Note: the PDK is modified. The flow below ran on ASAP7 with modified .lib files, in which the cells' delays, pin capacitances and power were randomly rescaled. The results are therefore not those of the original ASAP7. The other PDK files (.lef, .gds, wire RC) are unchanged.

==> src/rtl/ag_io_page.sv <==
// ag_io_page: C0xx soft-switch / I-O page with keyboard latch, toggles, video-mode latch and interval timer NMI
// Ports: phi_2/reset clock and synchronous reset; AB/read/DO CPU bus; key_code/key_strobe keyboard;
//        dout/dout_en page read data; tape_out/beep/extra_tgl toggle outputs; vmode video latch; nmi request.
// Option AG_IO_VSYNC_NMI_EN: adds the vsync input; with period 0 the NMI follows vsync instead of the timer.
module ag_io_page #(
    parameter int         NUM_EXTRA  = 3,
    parameter int         TIMER_W    = 16,
    parameter int         PERIOD_RST = 20000,
    parameter logic [7:0] VMODE_RST  = 8'h00
) (
    input  logic                                       phi_2,
    input  logic                                       reset,
    input  logic [15:0]                                AB,
    input  logic                                       read,
    input  logic [7:0]                                 DO,
    input  logic [6:0]                                 key_code,
    input  logic                                       key_strobe,
`ifdef AG_IO_VSYNC_NMI_EN
    input  logic                                       vsync,
`endif
    output logic [7:0]                                 dout,
    output logic                                       dout_en,
    output logic                                       tape_out,
    output logic                                       beep,
    output logic [(NUM_EXTRA > 0 ? NUM_EXTRA : 1)-1:0] extra_tgl,
    output logic [7:0]                                 vmode,
    output logic                                       nmi
);
    localparam int EW = NUM_EXTRA > 0 ? NUM_EXTRA : 1;
    localparam logic [EW-1:0] XMASK = EW'((1 << NUM_EXTRA) - 1);
    logic               r_kflag, r_tape, r_beep, r_en, r_tflag;
    logic [6:0]         r_kcode;
    logic [EW-1:0]      r_extra;
    logic [7:0]         r_vmode;
    logic [TIMER_W-1:0] r_period, r_cnt;
    logic [15:0]        w_acc;
    logic [15:0]        w_wide;
    logic [TIMER_W-1:0] w_period_wr;
    logic               w_run;
    // one-hot group hit, zero when the address is outside the C0xx page
    assign w_acc = (AB[15:8] == 8'hC0) ? 16'(1) << AB[7:4] : 16'h0000;
    // high-byte write lands DO above the kept low byte; for an 8-bit timer this leaves period unchanged
    assign w_wide = {DO, r_period[7:0]};
    assign w_period_wr = AB[0] ? w_wide[TIMER_W-1:0] : (r_period & ~TIMER_W'(8'hFF)) | TIMER_W'(DO);
    assign w_run = r_en && r_period != '0;
    assign dout = !read ? 8'h00 : w_acc[0] ? {r_kflag, r_kcode} : w_acc[15] ? {r_tflag, r_en, 6'b0} : 8'h00;
    assign dout_en = read & (w_acc[0] | w_acc[15]);
    assign tape_out = r_tape;
    assign beep = r_beep;
    assign extra_tgl = r_extra;
    assign vmode = r_vmode;
`ifdef AG_IO_VSYNC_NMI_EN
    assign nmi = r_en & (r_period == '0 ? vsync : r_tflag);
`else
    assign nmi = r_en & r_tflag;
`endif
    always_ff @(posedge phi_2) begin
        if (reset) begin
            r_kflag  <= 1'b0;
            r_kcode  <= 7'h00;
            r_tape   <= 1'b0;
            r_beep   <= 1'b0;
            r_extra  <= '0;
            r_vmode  <= VMODE_RST;
            r_period <= TIMER_W'(PERIOD_RST);
            r_cnt    <= '0;
            r_en     <= 1'b0;
            r_tflag  <= 1'b0;
        end else begin
            if (key_strobe) begin
                r_kcode <= key_code;
                r_kflag <= 1'b1;
            end else if (w_acc[1]) begin
                r_kflag <= 1'b0;
            end
            if (w_acc[2]) r_tape <= ~r_tape;
            if (w_acc[3]) r_beep <= ~r_beep;
            r_extra <= r_extra ^ (w_acc[8 +: EW] & XMASK);
            if (AB[15:8] == 8'hC7) r_vmode <= AB[7:0];
            // start/stop accesses take priority over an expiry in the same cycle
            if (w_acc[4]) begin
                r_en    <= 1'b1;
                r_tflag <= 1'b0;
                r_cnt   <= r_period;
            end else if (w_acc[5]) begin
                r_en    <= 1'b0;
                r_tflag <= 1'b0;
            end else if (w_run) begin
                r_tflag <= r_cnt == TIMER_W'(1) ? 1'b1 : r_tflag;
                r_cnt   <= r_cnt == TIMER_W'(1) ? r_period : r_cnt - TIMER_W'(1);
            end
            if (w_acc[6] && !read) r_period <= w_period_wr;
        end
    end
endmodule

==> config.mk <==
export PLATFORM = asap7
export DESIGN_NAME = ag_io_page
export DESIGN_NICKNAME = d
export VERILOG_FILES = /design/src/rtl/ag_io_page.sv
export SDC_FILE = /design/constraint.sdc
export NUM_CORES = 1
export LEC_CHECK = 0
export BUFFER_PORTS_ARGS = -buffer_cell BUFx2_ASAP7_75t_R
export CORE_ASPECT_RATIO = 0.9
export CORE_MARGIN = 2
export CORE_UTILIZATION = 40
export CORNER = TC
export DETAILED_ROUTE_END_ITERATION = 8
export GPL_ROUTABILITY_DRIVEN = 1
export PLACE_DENSITY_LB_ADDON = 0.25
export SYNTH_ARGS = -nofsm -noshare
export SYNTH_HDL_FRONTEND = slang
export SYNTH_SLANG_ARGS = --single-unit
export TC_NLDM_LIB_FILES = /design/modified/asap7sc7p5t_AO_RVT_TT_nldm_211120.lib /design/modified/asap7sc7p5t_INVBUF_RVT_TT_nldm_220122.lib /design/modified/asap7sc7p5t_OA_RVT_TT_nldm_211120.lib /design/modified/asap7sc7p5t_SIMPLE_RVT_TT_nldm_211120.lib /design/modified/asap7sc7p5t_SEQ_RVT_TT_nldm_220123.lib
==> constraint.sdc <==
# times in ps, capacitances in fF
create_clock -name phi_2 -period 370 [get_ports phi_2]
set_input_delay 55.5 -clock phi_2 [delete_from_list [all_inputs] [get_ports phi_2]]
set_output_delay 55.5 -clock phi_2 [all_outputs]
set_load 1 [all_outputs]
==> asap7_excerpts/config.mk <==
# Some lines of asap7/config.mk
# The design's config.mk overrides what is set with ?=.
export DONT_USE_CELLS          = *x1p*_ASAP7* *xp*_ASAP7*
export DONT_USE_CELLS          += SDF* ICG*
export PLACE_DENSITY ?= 0.60
export MIN_ROUTING_LAYER       ?= M2
export MIN_CLK_ROUTING_LAYER   ?= M4
export MAX_ROUTING_LAYER       ?= M7
==> asap7_excerpts/tech.lef <==
# Some lines of asap7/lef/asap7_tech_1x_201209.lef
LAYER M2
  TYPE ROUTING ;
  DIRECTION HORIZONTAL ;
  WIDTH 0.018 ;
  PITCH 0.045 0.036 ;
END M2
LAYER M3
  TYPE ROUTING ;
  DIRECTION VERTICAL ;
  PITCH 0.036 ;
  WIDTH 0.018 ;
END M3
LAYER M4
  TYPE ROUTING ;
  DIRECTION HORIZONTAL ;
  PITCH 0.048 ;
  WIDTH 0.024 ;
END M4
LAYER M5
  TYPE ROUTING ;
  DIRECTION VERTICAL ;
  PITCH 0.048 ;
  WIDTH 0.024 ;
END M5
LAYER M6
  TYPE ROUTING ;
  DIRECTION HORIZONTAL ;
  PITCH 0.064 ;
  WIDTH 0.032 ;
END M6
LAYER M7
  TYPE ROUTING ;
  DIRECTION VERTICAL ;
  PITCH 0.064 ;
  WIDTH 0.032 ;
  TYPE ROUTING ;
  DIRECTION VERTICAL ;
END M7
# Some lines of asap7/lef/asap7sc7p5t_28_R_1x_220121a.lef
SITE asap7sc7p5t
  CLASS CORE ;
  SIZE 0.054 BY 0.270 ;
END asap7sc7p5t
==> asap7_excerpts/setRC.tcl <==
# Some lines of asap7/setRC.tcl
# kohm/um and fF/um, for estimates until the routed wires are extracted.
set_layer_rc -layer M2 -resistance 4.62311E-02 -capacitance 1.84542E-01
set_layer_rc -layer M3 -resistance 3.63251E-02 -capacitance 1.53955E-01
set_layer_rc -layer M4 -resistance 2.03083E-02 -capacitance 1.89434E-01
set_layer_rc -layer M5 -resistance 1.93005E-02 -capacitance 1.71593E-01
set_layer_rc -layer M6 -resistance 1.18619E-02 -capacitance 1.76146E-01
set_layer_rc -layer M7 -resistance 1.25311E-02 -capacitance 1.47030E-01
set_wire_rc -signal -resistance 3.23151E-02 -capacitance 1.73323E-01
set_wire_rc -clock -resistance 5.13971E-02 -capacitance 1.44549E-01
==> asap7_excerpts/modified/cells.lib <==
/* Modified .lib (not the original ASAP7 values) */
/* Excerpt of the modified library that the flow read. Cells: for some kinds of gate, the type with
   the most total area after synthesis of run 1. Some cells of the worst setup path after layout of
   run 1 are included. Delay tables are given for some arcs of that path, cut to the rows and
   columns near its slews and loads. Of an arc's conditions, only those that set its delay on the
   path are kept. The other tables are samples, cut to their first index points. Units and nominal
   conditions, the same in each file, are given once. Everything else is left out. */
/* /design/modified/asap7sc7p5t_AO_RVT_TT_nldm_211120.lib (modified) */
library (asap7sc7p5t_AO_RVT_TT_nldm_211120) {
  delay_model : table_lookup;
  capacitive_load_unit (1,ff);
  leakage_power_unit : "1pW";
  time_unit : "1ps";
  voltage_unit : "1V";
  nom_voltage : 0.7;
  lu_table_template (delay_template_7x7_x1) {
    variable_1 : input_net_transition;
    variable_2 : total_output_net_capacitance;
  }
  power_lut_template (power_template_7x7_x1) {
    variable_1 : input_transition_time;
    variable_2 : total_output_net_capacitance;
  }
  cell (AO21x1_ASAP7_75t_R) {
    area : 0.08748;
    leakage_power () {
      value : 81.2931;
    }
    pin (Y) {
      direction : output;
      function : "(A1 * A2) + (B)";
      max_capacitance : 46.08;
      timing () {
        related_pin : "A1";
        timing_sense : positive_unate;
        timing_type : combinational;
        cell_rise (delay_template_7x7_x1) {
          index_1 ("5, 10, 20");
          index_2 ("0.72, 1.44, 2.88");
          values ( \
            "20.0259, 23.9565, 31.0987", \
            "21.3566, 25.2852, 32.421", \
            "23.8008, 27.7337, 34.8839" \
          );
        }
      }
      internal_power () {
        related_pin : "B";
        when : "(!A1 * !A2)";
        rise_power (power_template_7x7_x1) {
          index_1 ("5, 10, 20");
          index_2 ("0.72, 1.44, 2.88");
          values ( \
            "0.108147, 0.112485, 0.116036", \
            "0.103696, 0.107789, 0.11147", \
            "0.0993345, 0.102784, 0.10743" \
          );
        }
      }
    }
    pin (A1) {
      direction : input;
      capacitance : 0.478181;
    }
    pin (A2) {
      direction : input;
      capacitance : 0.490217;
    }
    pin (B) {
      direction : input;
      capacitance : 0.490834;
    }
  }
}
/* /design/modified/asap7sc7p5t_INVBUF_RVT_TT_nldm_220122.lib (modified) */
library (asap7sc7p5t_INVBUF_RVT_TT_nldm_211120) {
  lu_table_template (delay_template_7x7_x1) {
    variable_1 : input_net_transition;
    variable_2 : total_output_net_capacitance;
  }
  cell (BUFx2_ASAP7_75t_R) {
    area : 0.0729;
    leakage_power () {
      value : 81.8556;
    }
    pin (Y) {
      direction : output;
      function : "A";
      max_capacitance : 92.16;
      timing () {
        related_pin : "A";
        timing_sense : positive_unate;
        timing_type : combinational;
        cell_fall (delay_template_7x7_x1) {
          index_1 ("5, 10");
          index_2 ("1.44, 2.88");
          values ( \
            "16.6221, 19.3659", \
            "18.1389, 20.9022" \
          );
        }
      }
    }
    pin (A) {
      direction : input;
      capacitance : 0.662506;
    }
  }
  cell (INVx1_ASAP7_75t_R) {
    area : 0.04374;
    leakage_power () {
      value : 24.0446;
    }
    pin (Y) {
      direction : output;
      function : "!A";
      max_capacitance : 46.08;
    }
    pin (A) {
      direction : input;
      capacitance : 0.694319;
    }
  }
  cell (INVx2_ASAP7_75t_R) {
    area : 0.05832;
    pin (Y) {
      direction : output;
      function : "!A";
      max_capacitance : 92.16;
      timing () {
        related_pin : "A";
        timing_sense : negative_unate;
        timing_type : combinational;
        cell_rise (delay_template_7x7_x1) {
          index_1 ("10, 20");
          index_2 ("1.44, 2.88, 5.76");
          values ( \
            "10.5976, 14.3199, 21.6842", \
            "14.1705, 18.9686, 26.599" \
          );
        }
      }
    }
    pin (A) {
      direction : input;
      capacitance : 1.33595;
    }
  }
}
/* /design/modified/asap7sc7p5t_OA_RVT_TT_nldm_211120.lib (modified) */
library (asap7sc7p5t_OA_RVT_TT_nldm_211120) {
  lu_table_template (delay_template_7x7_x1) {
    variable_1 : input_net_transition;
    variable_2 : total_output_net_capacitance;
  }
  power_lut_template (power_template_7x7_x1) {
    variable_1 : input_transition_time;
    variable_2 : total_output_net_capacitance;
  }
  cell (OA211x2_ASAP7_75t_R) {
    area : 0.11664;
    leakage_power () {
      value : 57.0406;
    }
    pin (Y) {
      direction : output;
      function : "(A1 * B * C) + (A2 * B * C)";
      max_capacitance : 92.16;
      internal_power () {
        related_pin : "C";
        when : "(!A1 * A2 * B)";
        rise_power (power_template_7x7_x1) {
          index_1 ("5, 10");
          index_2 ("1.44, 2.88");
          values ( \
            "0.195223, 0.201635", \
            "0.193178, 0.199735" \
          );
        }
      }
    }
    pin (A1) {
      direction : input;
      capacitance : 0.610115;
    }
    pin (A2) {
      direction : input;
      capacitance : 0.646135;
    }
    pin (B) {
      direction : input;
      capacitance : 0.492265;
    }
    pin (C) {
      direction : input;
      capacitance : 0.505567;
    }
  }
  cell (OAI22x1_ASAP7_75t_R) {
    area : 0.1458;
    pin (Y) {
      direction : output;
      function : "(!A1 * !A2) + (!B1 * !B2)";
      max_capacitance : 46.08;
      timing () {
        related_pin : "A2";
        timing_sense : negative_unate;
        timing_type : combinational;
        when : "(!A1 * B1 * !B2)";
        cell_rise (delay_template_7x7_x1) {
          index_1 ("20, 40, 80, 160");
          index_2 ("0.72, 1.44");
          values ( \
            "15.565, 18.9067", \
            "19.9705, 24.5102", \
            "26.2697, 32.1297", \
            "34.9068, 42.6498" \
          );
        }
      }
    }
    pin (A1) {
      direction : input;
      capacitance : 1.33784;
    }
    pin (A2) {
      direction : input;
      capacitance : 1.51025;
    }
    pin (B1) {
      direction : input;
      capacitance : 1.22343;
    }
    pin (B2) {
      direction : input;
      capacitance : 1.40224;
    }
  }
}
/* /design/modified/asap7sc7p5t_SIMPLE_RVT_TT_nldm_211120.lib (modified) */
library (asap7sc7p5t_SIMPLE_RVT_TT_nldm_211120) {
  lu_table_template (delay_template_7x7_x1) {
    variable_1 : input_net_transition;
    variable_2 : total_output_net_capacitance;
  }
  cell (AND4x1_ASAP7_75t_R) {
    area : 0.10206;
    leakage_power () {
      value : 42.3788;
    }
    pin (Y) {
      direction : output;
      function : "(A * B * C * D)";
      max_capacitance : 46.08;
    }
    pin (A) {
      direction : input;
      capacitance : 0.677867;
    }
    pin (B) {
      direction : input;
      capacitance : 0.629874;
    }
    pin (C) {
      direction : input;
      capacitance : 0.626207;
    }
    pin (D) {
      direction : input;
      capacitance : 0.647268;
    }
  }
  cell (AND5x2_ASAP7_75t_R) {
    area : 0.2916;
    pin (Y) {
      direction : output;
      function : "(A * B * C * D * E)";
      max_capacitance : 368.64;
      timing () {
        related_pin : "E";
        timing_sense : positive_unate;
        timing_type : combinational;
        cell_rise (delay_template_7x7_x1) {
          index_1 ("10, 20");
          index_2 ("5.76, 11.52");
          values ( \
            "42.1782, 53.0717", \
            "43.7483, 54.6426" \
          );
        }
      }
    }
    pin (A) {
      direction : input;
      capacitance : 1.13705;
    }
    pin (B) {
      direction : input;
      capacitance : 1.08183;
    }
    pin (C) {
      direction : input;
      capacitance : 1.11471;
    }
    pin (D) {
      direction : input;
      capacitance : 1.08028;
    }
    pin (E) {
      direction : input;
      capacitance : 1.06582;
    }
  }
  cell (NAND2x1_ASAP7_75t_R) {
    area : 0.08748;
    leakage_power () {
      value : 49.2672;
    }
    pin (Y) {
      direction : output;
      function : "(!A) + (!B)";
      max_capacitance : 46.08;
      timing () {
        related_pin : "A";
        timing_sense : negative_unate;
        timing_type : combinational;
        cell_fall (delay_template_7x7_x1) {
          index_1 ("10, 20, 40");
          index_2 ("1.44, 2.88");
          values ( \
            "12.0347, 16.6188", \
            "14.455, 19.3465", \
            "17.94, 23.6578" \
          );
        }
      }
    }
    pin (A) {
      direction : input;
      capacitance : 1.12881;
    }
    pin (B) {
      direction : input;
      capacitance : 1.12898;
    }
  }
  cell (NOR2x1_ASAP7_75t_R) {
    area : 0.08748;
    leakage_power () {
      value : 30.3632;
    }
    pin (Y) {
      direction : output;
      function : "(!A * !B)";
      max_capacitance : 46.08;
      timing () {
        related_pin : "A";
        timing_sense : negative_unate;
        timing_type : combinational;
        cell_rise (delay_template_7x7_x1) {
          index_1 ("5, 10, 20");
          index_2 ("0.72, 1.44");
          values ( \
            "7.78677, 10.1407", \
            "9.04829, 11.4208", \
            "11.0512, 13.6912" \
          );
        }
      }
    }
    pin (A) {
      direction : input;
      capacitance : 0.821115;
    }
    pin (B) {
      direction : input;
      capacitance : 0.834088;
    }
  }
  cell (OR3x1_ASAP7_75t_R) {
    area : 0.08748;
    leakage_power () {
      value : 54.3326;
    }
    pin (Y) {
      direction : output;
      function : "(A) + (B) + (C)";
      max_capacitance : 46.08;
      timing () {
        related_pin : "C";
        timing_sense : positive_unate;
        timing_type : combinational;
        cell_fall (delay_template_7x7_x1) {
          index_1 ("20, 40, 80");
          index_2 ("1.44, 2.88, 5.76");
          values ( \
            "24.328, 28.4759, 35.6831", \
            "26.9343, 31.1109, 38.2978", \
            "30.7386, 35.0603, 42.3721" \
          );
        }
      }
    }
    pin (A) {
      direction : input;
      capacitance : 0.697981;
    }
    pin (B) {
      direction : input;
      capacitance : 0.652613;
    }
    pin (C) {
      direction : input;
      capacitance : 0.652951;
    }
  }
  cell (OR4x1_ASAP7_75t_R) {
    area : 0.10206;
    pin (Y) {
      direction : output;
      function : "(A) + (B) + (C) + (D)";
      max_capacitance : 46.08;
      timing () {
        related_pin : "D";
        timing_sense : positive_unate;
        timing_type : combinational;
        cell_fall (delay_template_7x7_x1) {
          index_1 ("20, 40, 80");
          index_2 ("2.88, 5.76, 11.52");
          values ( \
            "35.1577, 42.8894, 56.686", \
            "37.5145, 45.2439, 59.0369", \
            "41.2136, 49.0692, 62.9856" \
          );
        }
      }
    }
    pin (A) {
      direction : input;
      capacitance : 0.703487;
    }
    pin (B) {
      direction : input;
      capacitance : 0.651189;
    }
    pin (C) {
      direction : input;
      capacitance : 0.646377;
    }
    pin (D) {
      direction : input;
      capacitance : 0.669334;
    }
  }
  cell (XNOR2x2_ASAP7_75t_R) {
    area : 0.16038;
    leakage_power () {
      value : 106.442;
    }
    pin (Y) {
      direction : output;
      function : "(A * B) + (!A * !B)";
      max_capacitance : 92.16;
      timing () {
        related_pin : "A";
        timing_sense : positive_unate;
        timing_type : combinational;
        when : "B";
        cell_rise (delay_template_7x7_x1) {
          index_1 ("5, 10");
          index_2 ("1.44, 2.88, 5.76");
          values ( \
            "21.8972, 25.5927, 31.939", \
            "23.0518, 26.7467, 33.0943" \
          );
        }
      }
    }
    pin (A) {
      direction : input;
      capacitance : 1.03101;
    }
    pin (B) {
      direction : input;
      capacitance : 0.996769;
    }
  }
}
/* /design/modified/asap7sc7p5t_SEQ_RVT_TT_nldm_220123.lib (modified) */
library (asap7sc7p5t_SEQ_RVT_TT_nldm_220123) {
  lu_table_template (delay_template_7x7) {
    variable_1 : input_net_transition;
    variable_2 : total_output_net_capacitance;
  }
  power_lut_template (passive_power_template_7x1) {
    variable_1 : input_transition_time;
  }
  cell (DFFHQNx1_ASAP7_75t_R) {
    area : 0.2916;
    leakage_power () {
      value : 174.6;
    }
    pin (QN) {
      direction : output;
      function : "IQN";
      max_capacitance : 46.08;
      timing () {
        related_pin : "CLK";
        timing_sense : non_unate;
        timing_type : rising_edge;
        cell_rise (delay_template_7x7) {
          index_1 ("5, 10");
          index_2 ("0.72, 1.44");
          values ( \
            "49.6987, 54.864", \
            "51.528, 56.6991" \
          );
        }
      }
    }
    pin (CLK) {
      direction : input;
      capacitance : 0.569683;
      internal_power () {
        when : "(!D * !QN)";
        fall_power (passive_power_template_7x1) {
          index_1 ("5, 10, 20");
          values ( \
            "0.711558, 0.707302, 0.699987" \
          );
        }
      }
    }
    pin (D) {
      direction : input;
      capacitance : 0.670586;
    }
    ff (IQN,IQNN) {
      clocked_on : "CLK";
      next_state : "!D";
    }
  }
}
The following results are with the modified .lib, not the original.
### Yosys cells after proc, flatten, opt, wreduce, memory -nomap -nowiden

Index checks and enable logic that the tools add are counted.
W data, S select, Z words.

* shift operators: 1
* bitwise operators: 8
* reduce and logical (&&, ||, !) cells: 11
* $mul: 0
* $lt $le $gt $ge: 0
* equal/unequal tests: 4
* muxes and demuxes: 13
* div/mod/pow operators: 0
* add/sub/neg operators: 1

Operators with widths (count)
* $mux W16: 6
* $mux W8: 3
* $eq A16 B1 Y1 const B: 1
* $eq A8 B8 Y1 const B: 2
* $or A16 B8 Y16: 1
* $reduce_bool A16 Y1: 1
* $shl A1 B4 Y16 const A: 1
* $sub A16 B1 Y16 const B: 1
* $reduce_and A2 Y1: 3
* $reduce_bool A2 Y1: 3
* $mux W1: 4
* $not A1 Y1: 3
* $reduce_or A3 Y1: 1
* $xor A3 B3 Y3: 1
* $and A1 B1 Y1: 2
* $logic_and A1 B1 Y1: 2
* $ne A2 B2 Y1 const B: 1
* $logic_not A1 Y1: 1
* $or A1 B1 Y1: 1

* memories: 0
* RAM bits: 0
* bits in registers: 55
* logic and storage cells: 49
* output and inout port bits: 23
* ROM bits: 0
* bits in latches: 0
* input bits: 35

### Depth between registers and ports, before layout

Gate-level depths: netlist of run 1.

* word-level depth: 5
* gate-level depth with buffers: 9

### Worst setup path after synthesis of run 1

Ideal clock, no wire load.

* path type: input to output
* from: input AB[13]
* to: output dout[6]
* arrival: 230.1 ps
* path slack: 84.4 ps
* stages on the path: 7
* cell sequence: INVx1 AND5x2 NAND2x1 OR3x1 OR4x1 BUFx2 OAI22x1

* cells in the longest elaborated chain, start to end: 5

RTL lines
* start, declared: line 13 `input logic [15:0] AB,`
* $eq A8 B8 Y1 *: line 41 `assign w_acc = (AB[15:8] == 8'hC0) ? 16'(1) << AB[7:4] : 16'h0000;`
* $mux W16 *: line 41
* $mux W8: line 46 `assign dout = !read ? 8'h00 : w_acc[0] ? {r_kflag, r_kcode} : w_acc[15] ? {r_tflag, r_en, 6'b0} : 8'h00;`
* $mux W8 * (2 in series): line 46
* end, declared: line 21 `output logic [7:0] dout,`

Every way passes the cells marked *; elsewhere a longest branch is shown, timed or not.

### Worst setup path in the final report of run 1

* from: input AB[11]
* to: output dout[7]

Same word-level chain as after synthesis.

### The excerpt's cells in the synthesized netlist of run 1

Cells by type
* DFFHQNx1: count 55, total area 16.038 µm²
* OA211x2: count 28, total area 3.266 µm²
* AO21x1: count 37, total area 3.237 µm²
* NAND2x1: count 35, total area 3.062 µm²
* INVx1: count 35, total area 1.531 µm²
* AND4x1: count 13, total area 1.327 µm²
* BUFx2: count 18, total area 1.312 µm²
* OR3x1: count 14, total area 1.225 µm²
* NOR2x1: count 12, total area 1.050 µm²
* XNOR2x2: count 4, total area 0.642 µm²
* AND5x2: count 2, total area 0.583 µm²
* OR4x1: count 5, total area 0.510 µm²
* OAI22x1: count 2, total area 0.292 µm²
* INVx2: count 2, total area 0.117 µm²
* types not in the excerpt (17): count 95, total area 10.556 µm²
* total: count 357, total area 44.746 µm²

### Slew, load and delay along the final worst setup path of run 1

Extracted parasitics: loads include the wires, and delays are computed at the effective capacitance, not at the whole load.

* path type: input to output
* arrival at the input port: 55.5 ps

Arc by arc
* BUFx2: timing arc A->Y, edge in and out fall->fall, input wire delay 0.1 ps, slew at the input 0.2 ps, fanout 2, output load 2.05 fF, cell delay 16.3 ps
* INVx2: timing arc A->Y, edge in and out fall->rise, input wire delay 0.1 ps, slew at the input 10.6 ps, fanout 1, output load 1.24 fF, cell delay 10.3 ps
* AND5x2: timing arc E->Y, edge in and out rise->rise, input wire delay 0.1 ps, slew at the input 10.7 ps, fanout 2, output load 2.28 fF, cell delay 35.6 ps
* NAND2x1: timing arc A->Y, edge in and out rise->fall, input wire delay 0.2 ps, slew at the input 16.6 ps, fanout 2, output load 1.87 fF, cell delay 15.0 ps
* OR3x1: timing arc C->Y, edge in and out fall->fall, input wire delay 0.1 ps, slew at the input 23.4 ps, fanout 4, output load 3.71 fF, cell delay 30.8 ps
* OR4x1: timing arc D->Y, edge in and out fall->fall, input wire delay 0.2 ps, slew at the input 23.3 ps, fanout 8, output load 9.55 fF, cell delay 51.3 ps
* OAI22x1: timing arc A2->Y, edge in and out fall->rise, input wire delay 1.5 ps, slew at the input 54.7 ps, fanout 1, output load 0.79 fF, cell delay 22.7 ps
* BUFx2: timing arc A->Y, edge in and out rise->rise, input wire delay 0.1 ps, slew at the input 29.3 ps, fanout 1, output load 1.37 fF, cell delay 22.1 ps

* arrival: 262.2 ps
* required time: 314.5 ps
* path slack: 52.3 ps

The following results are with the modified .lib, not the original.
==> key figures, run 1 <==
Outcome
  • Status: finished, final reports clean

Clock network
  • Post-CTS Setup Inserts: 0
  • Maximum clock path buffer count: 2
  • Clk sink count: 55
  • Worst-Skew Late Latency: 57 ps
  • CTS tree: done
  • Clk root buf: BUFx4
  • H-tree levels: 2
  • Post-CTS Resized: 0
  • Hold_buf cts: 0
  • Reg clk slew, reported paths: 32 ps
  • CTS buffer count: 5

Worst setup path
  • R2R depth: 6
  • Arrival time worst endpoint: 262 ps
  • Crit Path Max Fanout: 8
  • Worst setup EP type: primary output
  • Required time of the critical path: 315 ps
  • CP Launch Type: primary input
  • Worst r2r src: r_period[1]
  • Crit path kind: primary input to primary output
  • Reg2Reg Capture Point: r_cnt[1]
  • Internal reg-to-reg setup slack: 65 ps

Yosys
  • Yosys Warn Count: 1
  • Largest area contributor in the netlist: DFFHQNx1
  • Post-Synthesis Cells: 357
  • Area share of the largest cell type after synthesis: 35.8%
  • Syn_nets: 392
  • Top FF cell, synth: DFFHQNx1
  • Top-count cell post-synth: DFFHQNx1
  • Share of flip-flops with an asynchronous set or reset: 0%
  • Post-synthesis instance area: 44.7 sq um
  • Top post-synthesis cells by count: DFFHQNx1, AO21x1, INVx1, NAND2x1, OA211x2
  • Largest cells by area after synthesis: DFFHQNx1, OA211x2, AO21x1, NAND2x1, AOI21x1
  • Synth Area per Inst: 0.125 sq um
  • Seq/Total Area, Yosys: 35.8%
  • Number of synthesized register bits: 55
  • Cell variety after synth: 31

Die
  • Full die area: 213 sq um
  • Core area: 108 sq um
  • IO Count: 58
  • FP Rows: 36
  • Die W: 15.1 um
  • Die H: 14.0 um
  • Initial Utilization: 41.6%

Route
  • DRT iter0 DRCs: 128
  • DR vias: 3464
  • Post-DR vias/cell: 7.26
  • WL final: 989 um
  • DRC: 0
  • Post-route ant nets: 0
  • DRT Pass-1 Iters: 3
  • WL/cell: 2.07 um

Timing
  • RSZ-0062 raised after global routing: false
  • Final Cycle Share: 85.9%
  • TNS Setup: 0 ps
  • Worst Skew: 5.48 ps
  • Worst rel slew slack: 49.2%
  • Maximum clock rate: 3150 MHz
  • Worst Max-Slew Pin Slew: 163 ps
  • Crit path time final: 318 ps
  • Final hold viol count: 0
  • Max Slew Vio Count: 0
  • Final setup fails: 0

Layout
  • Filler cells: 554
  • N_diodes: 0
  • Fin nets: 439
  • Area delta synth->final: 13.5%
  • Fin area: 50.8 sq um
  • Fraction of layout cells with a size suffix above 1: 35.1%

Min path
  • Worst hold stages: 2
  • HP Start: key_strobe
  • Hold WC Path Type: primary input to flop
  • WHS Endpoint: r_kflag

Placed design
  • I/O Buffers: 57
  • DP Area: 49.8 sq um
  • Gpl congestion: 0.568
  • Detailed Place HPWL: 759 um

GRT
  • First-pass GRT wire length: 1.56 mm
  • Vias in the first global route: 3150
  • Largest net degree at the start of global routing: 25
  • Congestion Overflow GR: 0
  • GRT Overall Usage: 5.58%

Job
  • MaxCap Viol Count: 0

Power
  • Pwr/cell area: 7100 nW/um^2
  • VDD IR max: 0.00409 V
  • LEAKAGE: 29.5 nW
[how the worst max path moves through the flow]
stage	from	end
2_1_floorplan	AB[13]	dout[6]
3_3_place_gp	AB[11]	dout[7]
5_1_grt	AB[11]	dout[7]
6_report	AB[11]	dout[7]
4_1_cts	AB[11]	dout[7]
3_5_place_dp	AB[11]	dout[7]
[worst max-delay path: stages]
cell and delay [ps]:
BUFx2 16, INVx2 10, AND5x2 36, NAND2x1 15, OR3x1 31, OR4x1 51, OAI22x1 23, BUFx2 22
[through the flow]
stage	setup slack, ps	power [mW]	util [%]	std cells	hold WS [ps]
6_report	52.3	0.361	47.2	477	18.9
5_1_grt	44.6	0.368	47.2	477	16.4
4_1_cts	50.6	0.362	47.2	477	18.2
3_5_place_dp	50.8	0.255	46.3	469	70.5
3_3_place_gp	54.2	0.254	46.3	469	70.4
2_1_floorplan	84.4	0.245	-	357	64.4
[state kept, by name, summed over array words and instances (netlist names)]
signal and count:
r_en 1, r_kcode 7, beep 1, extra_tgl 3, vmode 8, tape_out 1, r_period 16, r_kflag 1
r_cnt 16, r_tflag 1
[layer usage]
layer	share of wire [%]	wire [um]	track usage, %	vias to the layer above
M6	0	0	0	0
M4	9.0	89	1.87	45
M1	-	-	-	1357
M3	44	436	10.3	193
M5	4.9	48	2.05	0
M2	42	414	13.1	1869
M7	0	0	0	-
[layout make-up]
| type | instances | area (sq um) | share of cell area [%] |
|---|---|---|---|
| clock buffer | 7 | 0.904 | 1.78 |
| multi-input combinational | 239 | 25.0 | 49.2 |
| clock inverter | 1 | 0.117 | 0.230 |
| inverter | 37 | 1.65 | 3.24 |
| timing repair buffer | 66 | 5.00 | 9.85 |
| tap | 72 | 2.10 | 4.13 |
| sequential | 55 | 16.0 | 31.6 |
[logic make-up after synthesis]
kind of cell	after synthesis	share of synthesized area (%)
simple gates	123	27.0
flops	55	35.8
xor+xnor	4	1.43
compound gates	112	27.4
buf+inv	63	8.31
[cell usage in the layout (no fill, tap or decap)]
cell      count
AND2x2       13
AND3x1        9
AND4x1       13
AND5x1        4
AND5x2        2
AO21x1       37
AO221x1       3
AO22x1        1
AO32x1        4
AOI211x1      3
AOI21x1      18
BUFx16f       1
BUFx2        58
BUFx3         8
BUFx4         5
BUFx6f        1
DFFHQNx1     55
INVx1        35
INVx2         2
INVx6         1
NAND2x1      35
NAND3x1       5
NOR2x1       12
NOR3x1        1
OA211x2      28
OA21x2       12
OA31x2        1
OAI21x1       3
OAI22x1       2
OR2x2         6
OR3x1        14
OR4x1         5
OR5x1         4
XNOR2x2       4
[power breakdown]
part	internal [mW]	switching, mW	leakage [nW]
combinational	0.0104	0.0143	19.5
sequential	0.219	0.00159	9.16
clock	0.0465	0.0691	0.778
Power figures use the tool's default switching activity.
==> run 2, diff against run 1 <==
--- a/config.mk
+++ b/config.mk
@@ -6,7 +6,7 @@
 export NUM_CORES = 1
 export LEC_CHECK = 0
 export BUFFER_PORTS_ARGS = -buffer_cell BUFx2_ASAP7_75t_R
-export CORE_ASPECT_RATIO = 0.9
+export CORE_ASPECT_RATIO = 1.4
 export CORE_MARGIN = 2
 export CORE_UTILIZATION = 40
 export CORNER = TC
The following results are with the modified .lib, not the original.
==> run 2 against run 1 <==
Effect of this change:
- total power rose by 1.7%
- sequential power barely moved
- via count fell by 2.3%
- clock power rose by 4%
- non-clock buffer count rose by 2
- cell area rose by 1.4%
- first-iteration DRC count fell by 23%
- fmax fell by 4.8%
- critical path type unchanged
==> key figures, run 2 (synthesis gave the netlist of run 1 again) <==
Outcome
  • Status: finished, final reports clean

Min path
  • HP Start: key_strobe
  • Hold WC Path Type: primary input to flop
  • WHS Endpoint: r_kflag
  • Worst hold stages: 2 (unchanged)

Worst setup path
  • Arrival time worst endpoint: 278 ps (+16 ps)
  • CP Launch Type: primary input
  • Internal reg-to-reg setup slack: 41 ps (-23 ps)
  • R2R depth: 7 (+1)
  • Worst setup EP type: primary output
  • Crit path kind: primary input to primary output
  • Worst r2r src: r_period[15]
  • Crit Path Max Fanout: 13 (+5)
  • Required time of the critical path: 315 ps (about the same)
  • Reg2Reg Capture Point: r_cnt[12]

Timing
  • TNS Setup: 0 ps (unchanged)
  • Max Slew Vio Count: 0 (unchanged)
  • Final hold viol count: 0 (unchanged)
  • Worst Max-Slew Pin Slew: 166 ps (+3.02 ps)
  • Final setup fails: 0 (unchanged)
  • RSZ-0062 raised after global routing: false
  • Crit path time final: 334 ps (+15.9 ps)
  • Final Cycle Share: 90.1% (+4.3 points)
  • Worst Skew: 5.25 ps (-0.231 ps)
  • Worst rel slew slack: 48.2% (-0.94 points)
  • Maximum clock rate: 3000 MHz (-4.8%)

Clock network
  • Post-CTS Resized: 0 (unchanged)
  • CTS buffer count: 5 (unchanged)
  • Clk root buf: BUFx4
  • Clk sink count: 55 (unchanged)
  • Hold_buf cts: 0 (unchanged)
  • CTS tree: done
  • Reg clk slew, reported paths: 29 ps (-3 ps)
  • Post-CTS Setup Inserts: 0 (unchanged)
  • Worst-Skew Late Latency: 57 ps (about the same)
  • H-tree levels: 2 (unchanged)
  • Maximum clock path buffer count: 2 (unchanged)

Layout
  • Most common cell after layout, fill and taps aside: BUFx2
  • N_diodes: 0 (unchanged)
  • Area of the multi-input gates: 25.0 sq um (unchanged)
  • Area delta synth->final: 15.2%
  • Fraction of layout cells with a size suffix above 1: 35.4% (+0.32 points)
  • Filler cells: 583 (+5.2%)
  • Leading cell types in the layout, fill and taps excluded: BUFx2, DFFHQNx1, AO21x1
  • Reg area: 16.0 sq um (unchanged)
  • Fin cells: 497 (+4.2%)
  • Fin nets: 441 (+0.46%)

Die
  • Core area: 108 sq um (unchanged)
  • Full die area: 214 sq um (+0.50%)
  • FP Rows: 45 (+25%)
  • Die H: 16.5 um (+18%)
  • Initial Utilization: 41.6% (unchanged)
  • IO Count: 58 (unchanged)
  • Die W: 12.9 um (-15%)

Route
  • Post-DR vias/cell: 6.81 (-6.3%)
  • DRC: 0 (unchanged)
  • Routed wl M4: 91 um (+2.2%)
  • WL/cell: 2.01 um (-2.9%)
  • Post-route ant nets: 0 (unchanged)
  • DR vias: 3383 (-2.3%)
  • DRT Pass-1 Iters: 4 (+1)
  • DR WL M3: 531 um (+22%)
  • WL M2: 330 um (-20%)
  • DRT iter0 DRCs: 99 (-23%)
  • WL final: 1.00 mm (+1.2%)

Placed design
  • Gpl congestion: 0.559 (-1.6%)
  • Cells after DPL: 489 (+4.3%)
  • I/O Buffers: 57 (unchanged)
  • Detailed Place HPWL: 785 um (+3.5%)

GRT
  • Vias in the first global route: 3222 (+2.3%)
  • GRT Overall Usage: 5.77% (+0.19 points)
  • Congestion Overflow GR: 0 (unchanged)
  • First-pass GRT wire length: 1.59 mm (+1.7%)
  • Largest net degree at the start of global routing: 31 (+24%)

Job
  • MaxCap Viol Count: 0 (unchanged)

Power
  • LEAKAGE: 29.7 nW (+0.63%)
  • Pwr/cell area: 7120 nW/um^2 (+0.28%)
  • VDD IR max: 0.00224 V (-45%)
==> run 2: worst max path at each step <==
stage	startpoint	endpoint	slack, ps	depth (start not counted)
floorplan	AB[13]	dout[6]	84	7
global placement	AB[11]	dout[6]	37	8
detailed placement	AB[11]	dout[7]	36	8
CTS	AB[11]	dout[7]	36	8
global route	AB[11]	dout[7]	27	8
finish	AB[11]	dout[6]	36	8
==> run 2: power breakdown <==
part           switching (mW)  leakage (nW)  internal [mW]  total [mW]
combinational          0.0143          19.6         0.0106      0.0249
clock                  0.0661         0.890         0.0553       0.121
sequential            0.00164          9.16          0.219       0.220
total                  0.0821          29.7          0.285       0.367
==> run 2: critical path, stage by stage <==
cell	delay [ps]
BUFx2	17
INVx2	10
AND5x2	49
NAND2x1	19
OR3x1	31
OR4x1	50
OAI22x1	22
BUFx2	22
==> run 2: final cells by class <==
type                       count  share of cell area (%)
inverter                      37                    3.20
sequential                    55                    31.1
timing repair buffer          68                    9.93
multi-input combinational    239                    48.5
clock buffer                   8                    2.15
tap                           90                    5.09
==> run 2: routing by layer <==
layer	vias up	share of wire, %	track usage [%]
M6	0	0	0
M4	43	9.1	2.77
M3	168	53	12.7
M1	1361	-	-
M2	1811	33	10.4
M5	0	4.8	1.98
M7	-	0	0
==> run 2: metrics by stage <==
stage	hold WS [ps]	area (sq um)	setup slack, ps	power [mW]	utilization (%)
6_report	21.5	51.5	36.5	0.367	47.9
2_1_floorplan	64.4	44.7	84.4	0.245	-
5_1_grt	18.8	51.5	27.4	0.375	47.9
3_3_place_gp	70.0	50.4	37.5	0.255	46.9
3_5_place_dp	71.0	50.4	35.8	0.255	46.9
4_1_cts	20.0	51.5	35.7	0.369	47.9
==> run 3, diff against run 2 <==
--- a/config.mk
+++ b/config.mk
@@ -6,13 +6,14 @@
 export NUM_CORES = 1
 export LEC_CHECK = 0
 export BUFFER_PORTS_ARGS = -buffer_cell BUFx2_ASAP7_75t_R
-export CORE_ASPECT_RATIO = 1.4
+export CORE_ASPECT_RATIO = 1.25
 export CORE_MARGIN = 2
 export CORE_UTILIZATION = 40
 export CORNER = TC
 export DETAILED_ROUTE_END_ITERATION = 8
 export GPL_ROUTABILITY_DRIVEN = 1
 export PLACE_DENSITY_LB_ADDON = 0.25
+export RECOVER_POWER = 50
 export SYNTH_ARGS = -nofsm -noshare
 export SYNTH_HDL_FRONTEND = slang
 export SYNTH_SLANG_ARGS = --single-unit
The following results are with the modified .lib, not the original.
==> run 3 against run 2 <==
Effect of this change:
- sequential share of layout area rose by 0.28 points
- combinational power about the same
- critical path type unchanged
- cell count decreased by 1.2%
- critical endpoint unchanged
- routed wire length is 1.3% lower
==> key figures, run 3 (synthesis gave the netlist of run 1 again) <==
Die
  • Die H: 15.8 um (-4.2%)
  • FP Rows: 43 (-4.4%)
  • IO Count: 58 (unchanged)
  • Initial Utilization: 41.0% (-0.57 points)
  • Core area: 109 sq um (+1.4%)
  • Die W: 13.5 um (+4.0%)
  • Full die area: 213 sq um (-0.30%)

Job
  • MaxCap Viol Count: 0 (unchanged)

Power
  • LEAKAGE: 28.9 nW (-2.5%)
  • VDD IR max: 0.00228 V (+1.6%)
  • Reg power frac: 64.2% (+4.1 points)
  • Pwr/cell area: 6720 nW/um^2 (-5.6%)
  • Switching Fraction: 24.4% (+2.0 points)
  • P_sw: 0.0838 mW (+2.1%)
  • Clock network power share: 28.6% (-4.5 points)
  • Logic pwr share: 7.2% (+0.4 points)
  • Int Power: 0.259 mW (-8.9%)

Clock network
  • Post-CTS Setup Inserts: 0 (unchanged)
  • Worst-Skew Late Latency: 57 ps (about the same)
  • Hold_buf cts: 0 (unchanged)
  • CTS buffer count: 5 (unchanged)
  • Reg clk slew, reported paths: 33 ps (+3 ps)
  • Post-CTS Resized: 0 (unchanged)
  • Clk root buf: BUFx4
  • Maximum clock path buffer count: 2 (unchanged)
  • CTS tree: done
  • H-tree levels: 2 (unchanged)
  • Clk sink count: 55 (unchanged)

Route
  • Post-DR vias/cell: 6.96 (+2.3%)
  • WL final: 988 um (-1.3%)
  • DR vias: 3418 (+1.0%)
  • WL/cell: 2.01 um (about the same)
  • Post-route ant nets: 0 (unchanged)
  • DRT iter0 DRCs: 120 (+21%)
  • DRT Pass-1 Iters: 4 (unchanged)
  • DRC: 0 (unchanged)

Worst setup path
  • CP Launch Type: primary input
  • Cells along the critical path: BUFx2 -> INVx1 -> AND5x2 -> NAND2x1 -> OR3x1 -> OR4x1 -> OAI22x1 -> BUFx2
  • Max incr delay on CP: 51 ps (about the same)
  • Cell mode on critical path: BUFx2
  • Worst setup EP type: primary output
  • Crit Path Max Fanout: 13 (unchanged)
  • Required time of the critical path: 315 ps (about the same)
  • Slowest CP cell: AND5x2
  • Arrival time worst endpoint: 286 ps (+8 ps)
  • Internal reg-to-reg setup slack: 41 ps (about the same)
  • Crit path kind: primary input to primary output
  • Top delay family on crit path: simple AND/OR/NAND/NOR gates
  • CP Buf/Inv Count: 3 (unchanged)

Timing
  • Final hold viol count: 0 (unchanged)
  • Maximum clock rate: 2930 MHz (-2.4%)
  • TNS Setup: 0 ps (unchanged)
  • Worst Max-Slew Pin Slew: 163 ps (-2.98 ps)
  • Worst Skew: 5.31 ps (+0.0654 ps)
  • RSZ-0062 raised after global routing: false
  • Final Cycle Share: 92.4% (+2.2 points)
  • Worst rel slew slack: 49.2% (+0.93 points)
  • Crit path time final: 342 ps (+8.18 ps)
  • Final setup fails: 0 (unchanged)
  • Fin Hold WS: 17.6 ps (-3.84 ps)
  • Max Slew Vio Count: 0 (unchanged)

Min path
  • Hold WC Path Type: primary input to flop

GRT
  • Vias in the first global route: 3135 (-2.7%)
  • Congestion Overflow GR: 0 (unchanged)
  • First-pass GRT wire length: 1.58 mm (-0.88%)
  • GRT Overall Usage: 5.68% (-0.093 points)
  • Largest net degree at the start of global routing: 23 (-26%)

Placed design
  • Gpl congestion: 0.557 (-0.39%)
  • DP Area: 50.1 sq um (-0.58%)
  • Detailed Place HPWL: 765 um (-2.6%)
  • I/O Buffers: 57 (unchanged)
  • Cells after DPL: 483 (-1.2%)

Layout
  • N_diodes: 0 (unchanged)
  • Fraction of layout cells with a size suffix above 1: 34.8% (-0.57 points)
  • Fin cells: 491 (-1.2%)
  • Area delta synth->final: 14.1%
  • Fin area: 51.1 sq um (-0.91%)
  • Leading cell types in the layout, fill and taps excluded: BUFx2, DFFHQNx1, AO21x1
  • Final core utilization: 46.8% (-1.1 points)
  • Most common cell after layout, fill and taps aside: BUFx2
  • Fin nets: 439 (-0.45%)

Outcome
  • Status: finished, final reports clean
==> run 3: per-layer routing <==
metal  part of all wire (%)  wire (um)  GRT usage, %  vias to the layer above
M6                        0          0             0                        0
M5                      4.1         41          2.08                        0
M4                      7.5         74          1.66                       38
M7                        0          0             0                        -
M1                        -          -             -                     1357
M3                       50        493          11.4                      186
M2                       38        379          12.4                     1837
==> run 3: power groups by stage <==
stage / combinational [mW] / sequential, mW / clock [mW]
after CTS: 0.0249 / 0.220 / 0.0997
final: 0.0248 / 0.220 / 0.0982
after floorplan: 0.0148 / 0.230 / 0
after global routing: 0.0261 / 0.220 / 0.105
after global placement: 0.0246 / 0.230 / 0
after detailed placement: 0.0248 / 0.230 / 0
==> run 3: metrics by stage <==
step | total power, mW | worst slack, ps
2_1_floorplan | 0.245 | 84.4
3_3_place_gp | 0.255 | 36.1
3_5_place_dp | 0.255 | 33.0
4_1_cts | 0.345 | 32.5
5_1_grt | 0.351 | 23.9
6_report | 0.343 | 28.3
==> run 3: cell type report <==
class | instances | area (sq um)
Sequential cell | 55 | 16.0
Clock inverter | 2 | 0.394
Timing Repair Buffer | 66 | 4.91
Fill cell | 589 | 58.0
Multi-Input combinational cell | 239 | 25.0
Inverter | 37 | 1.63
Tap cell | 86 | 2.51
Clock buffer | 6 | 0.583
==> run 3: worst paths after layout <==
check,to,startpoint,depth (start not counted)
hold / removal,r_kflag,key_strobe,2
setup reg to reg,r_cnt[14],r_period[1],7
hold reg to reg,r_cnt[8],r_cnt[8],1
setup / recovery,dout[6],AB[11],8
==> run 3: worst register-to-register path: stages (launching register included) <==
cell and delay (ps):
DFFHQNx1 80, AND4x1 31, AND5x1 36, NAND2x1 19
AO21x1 65, BUFx3 38, AO21x1 30, AOI21x1 15
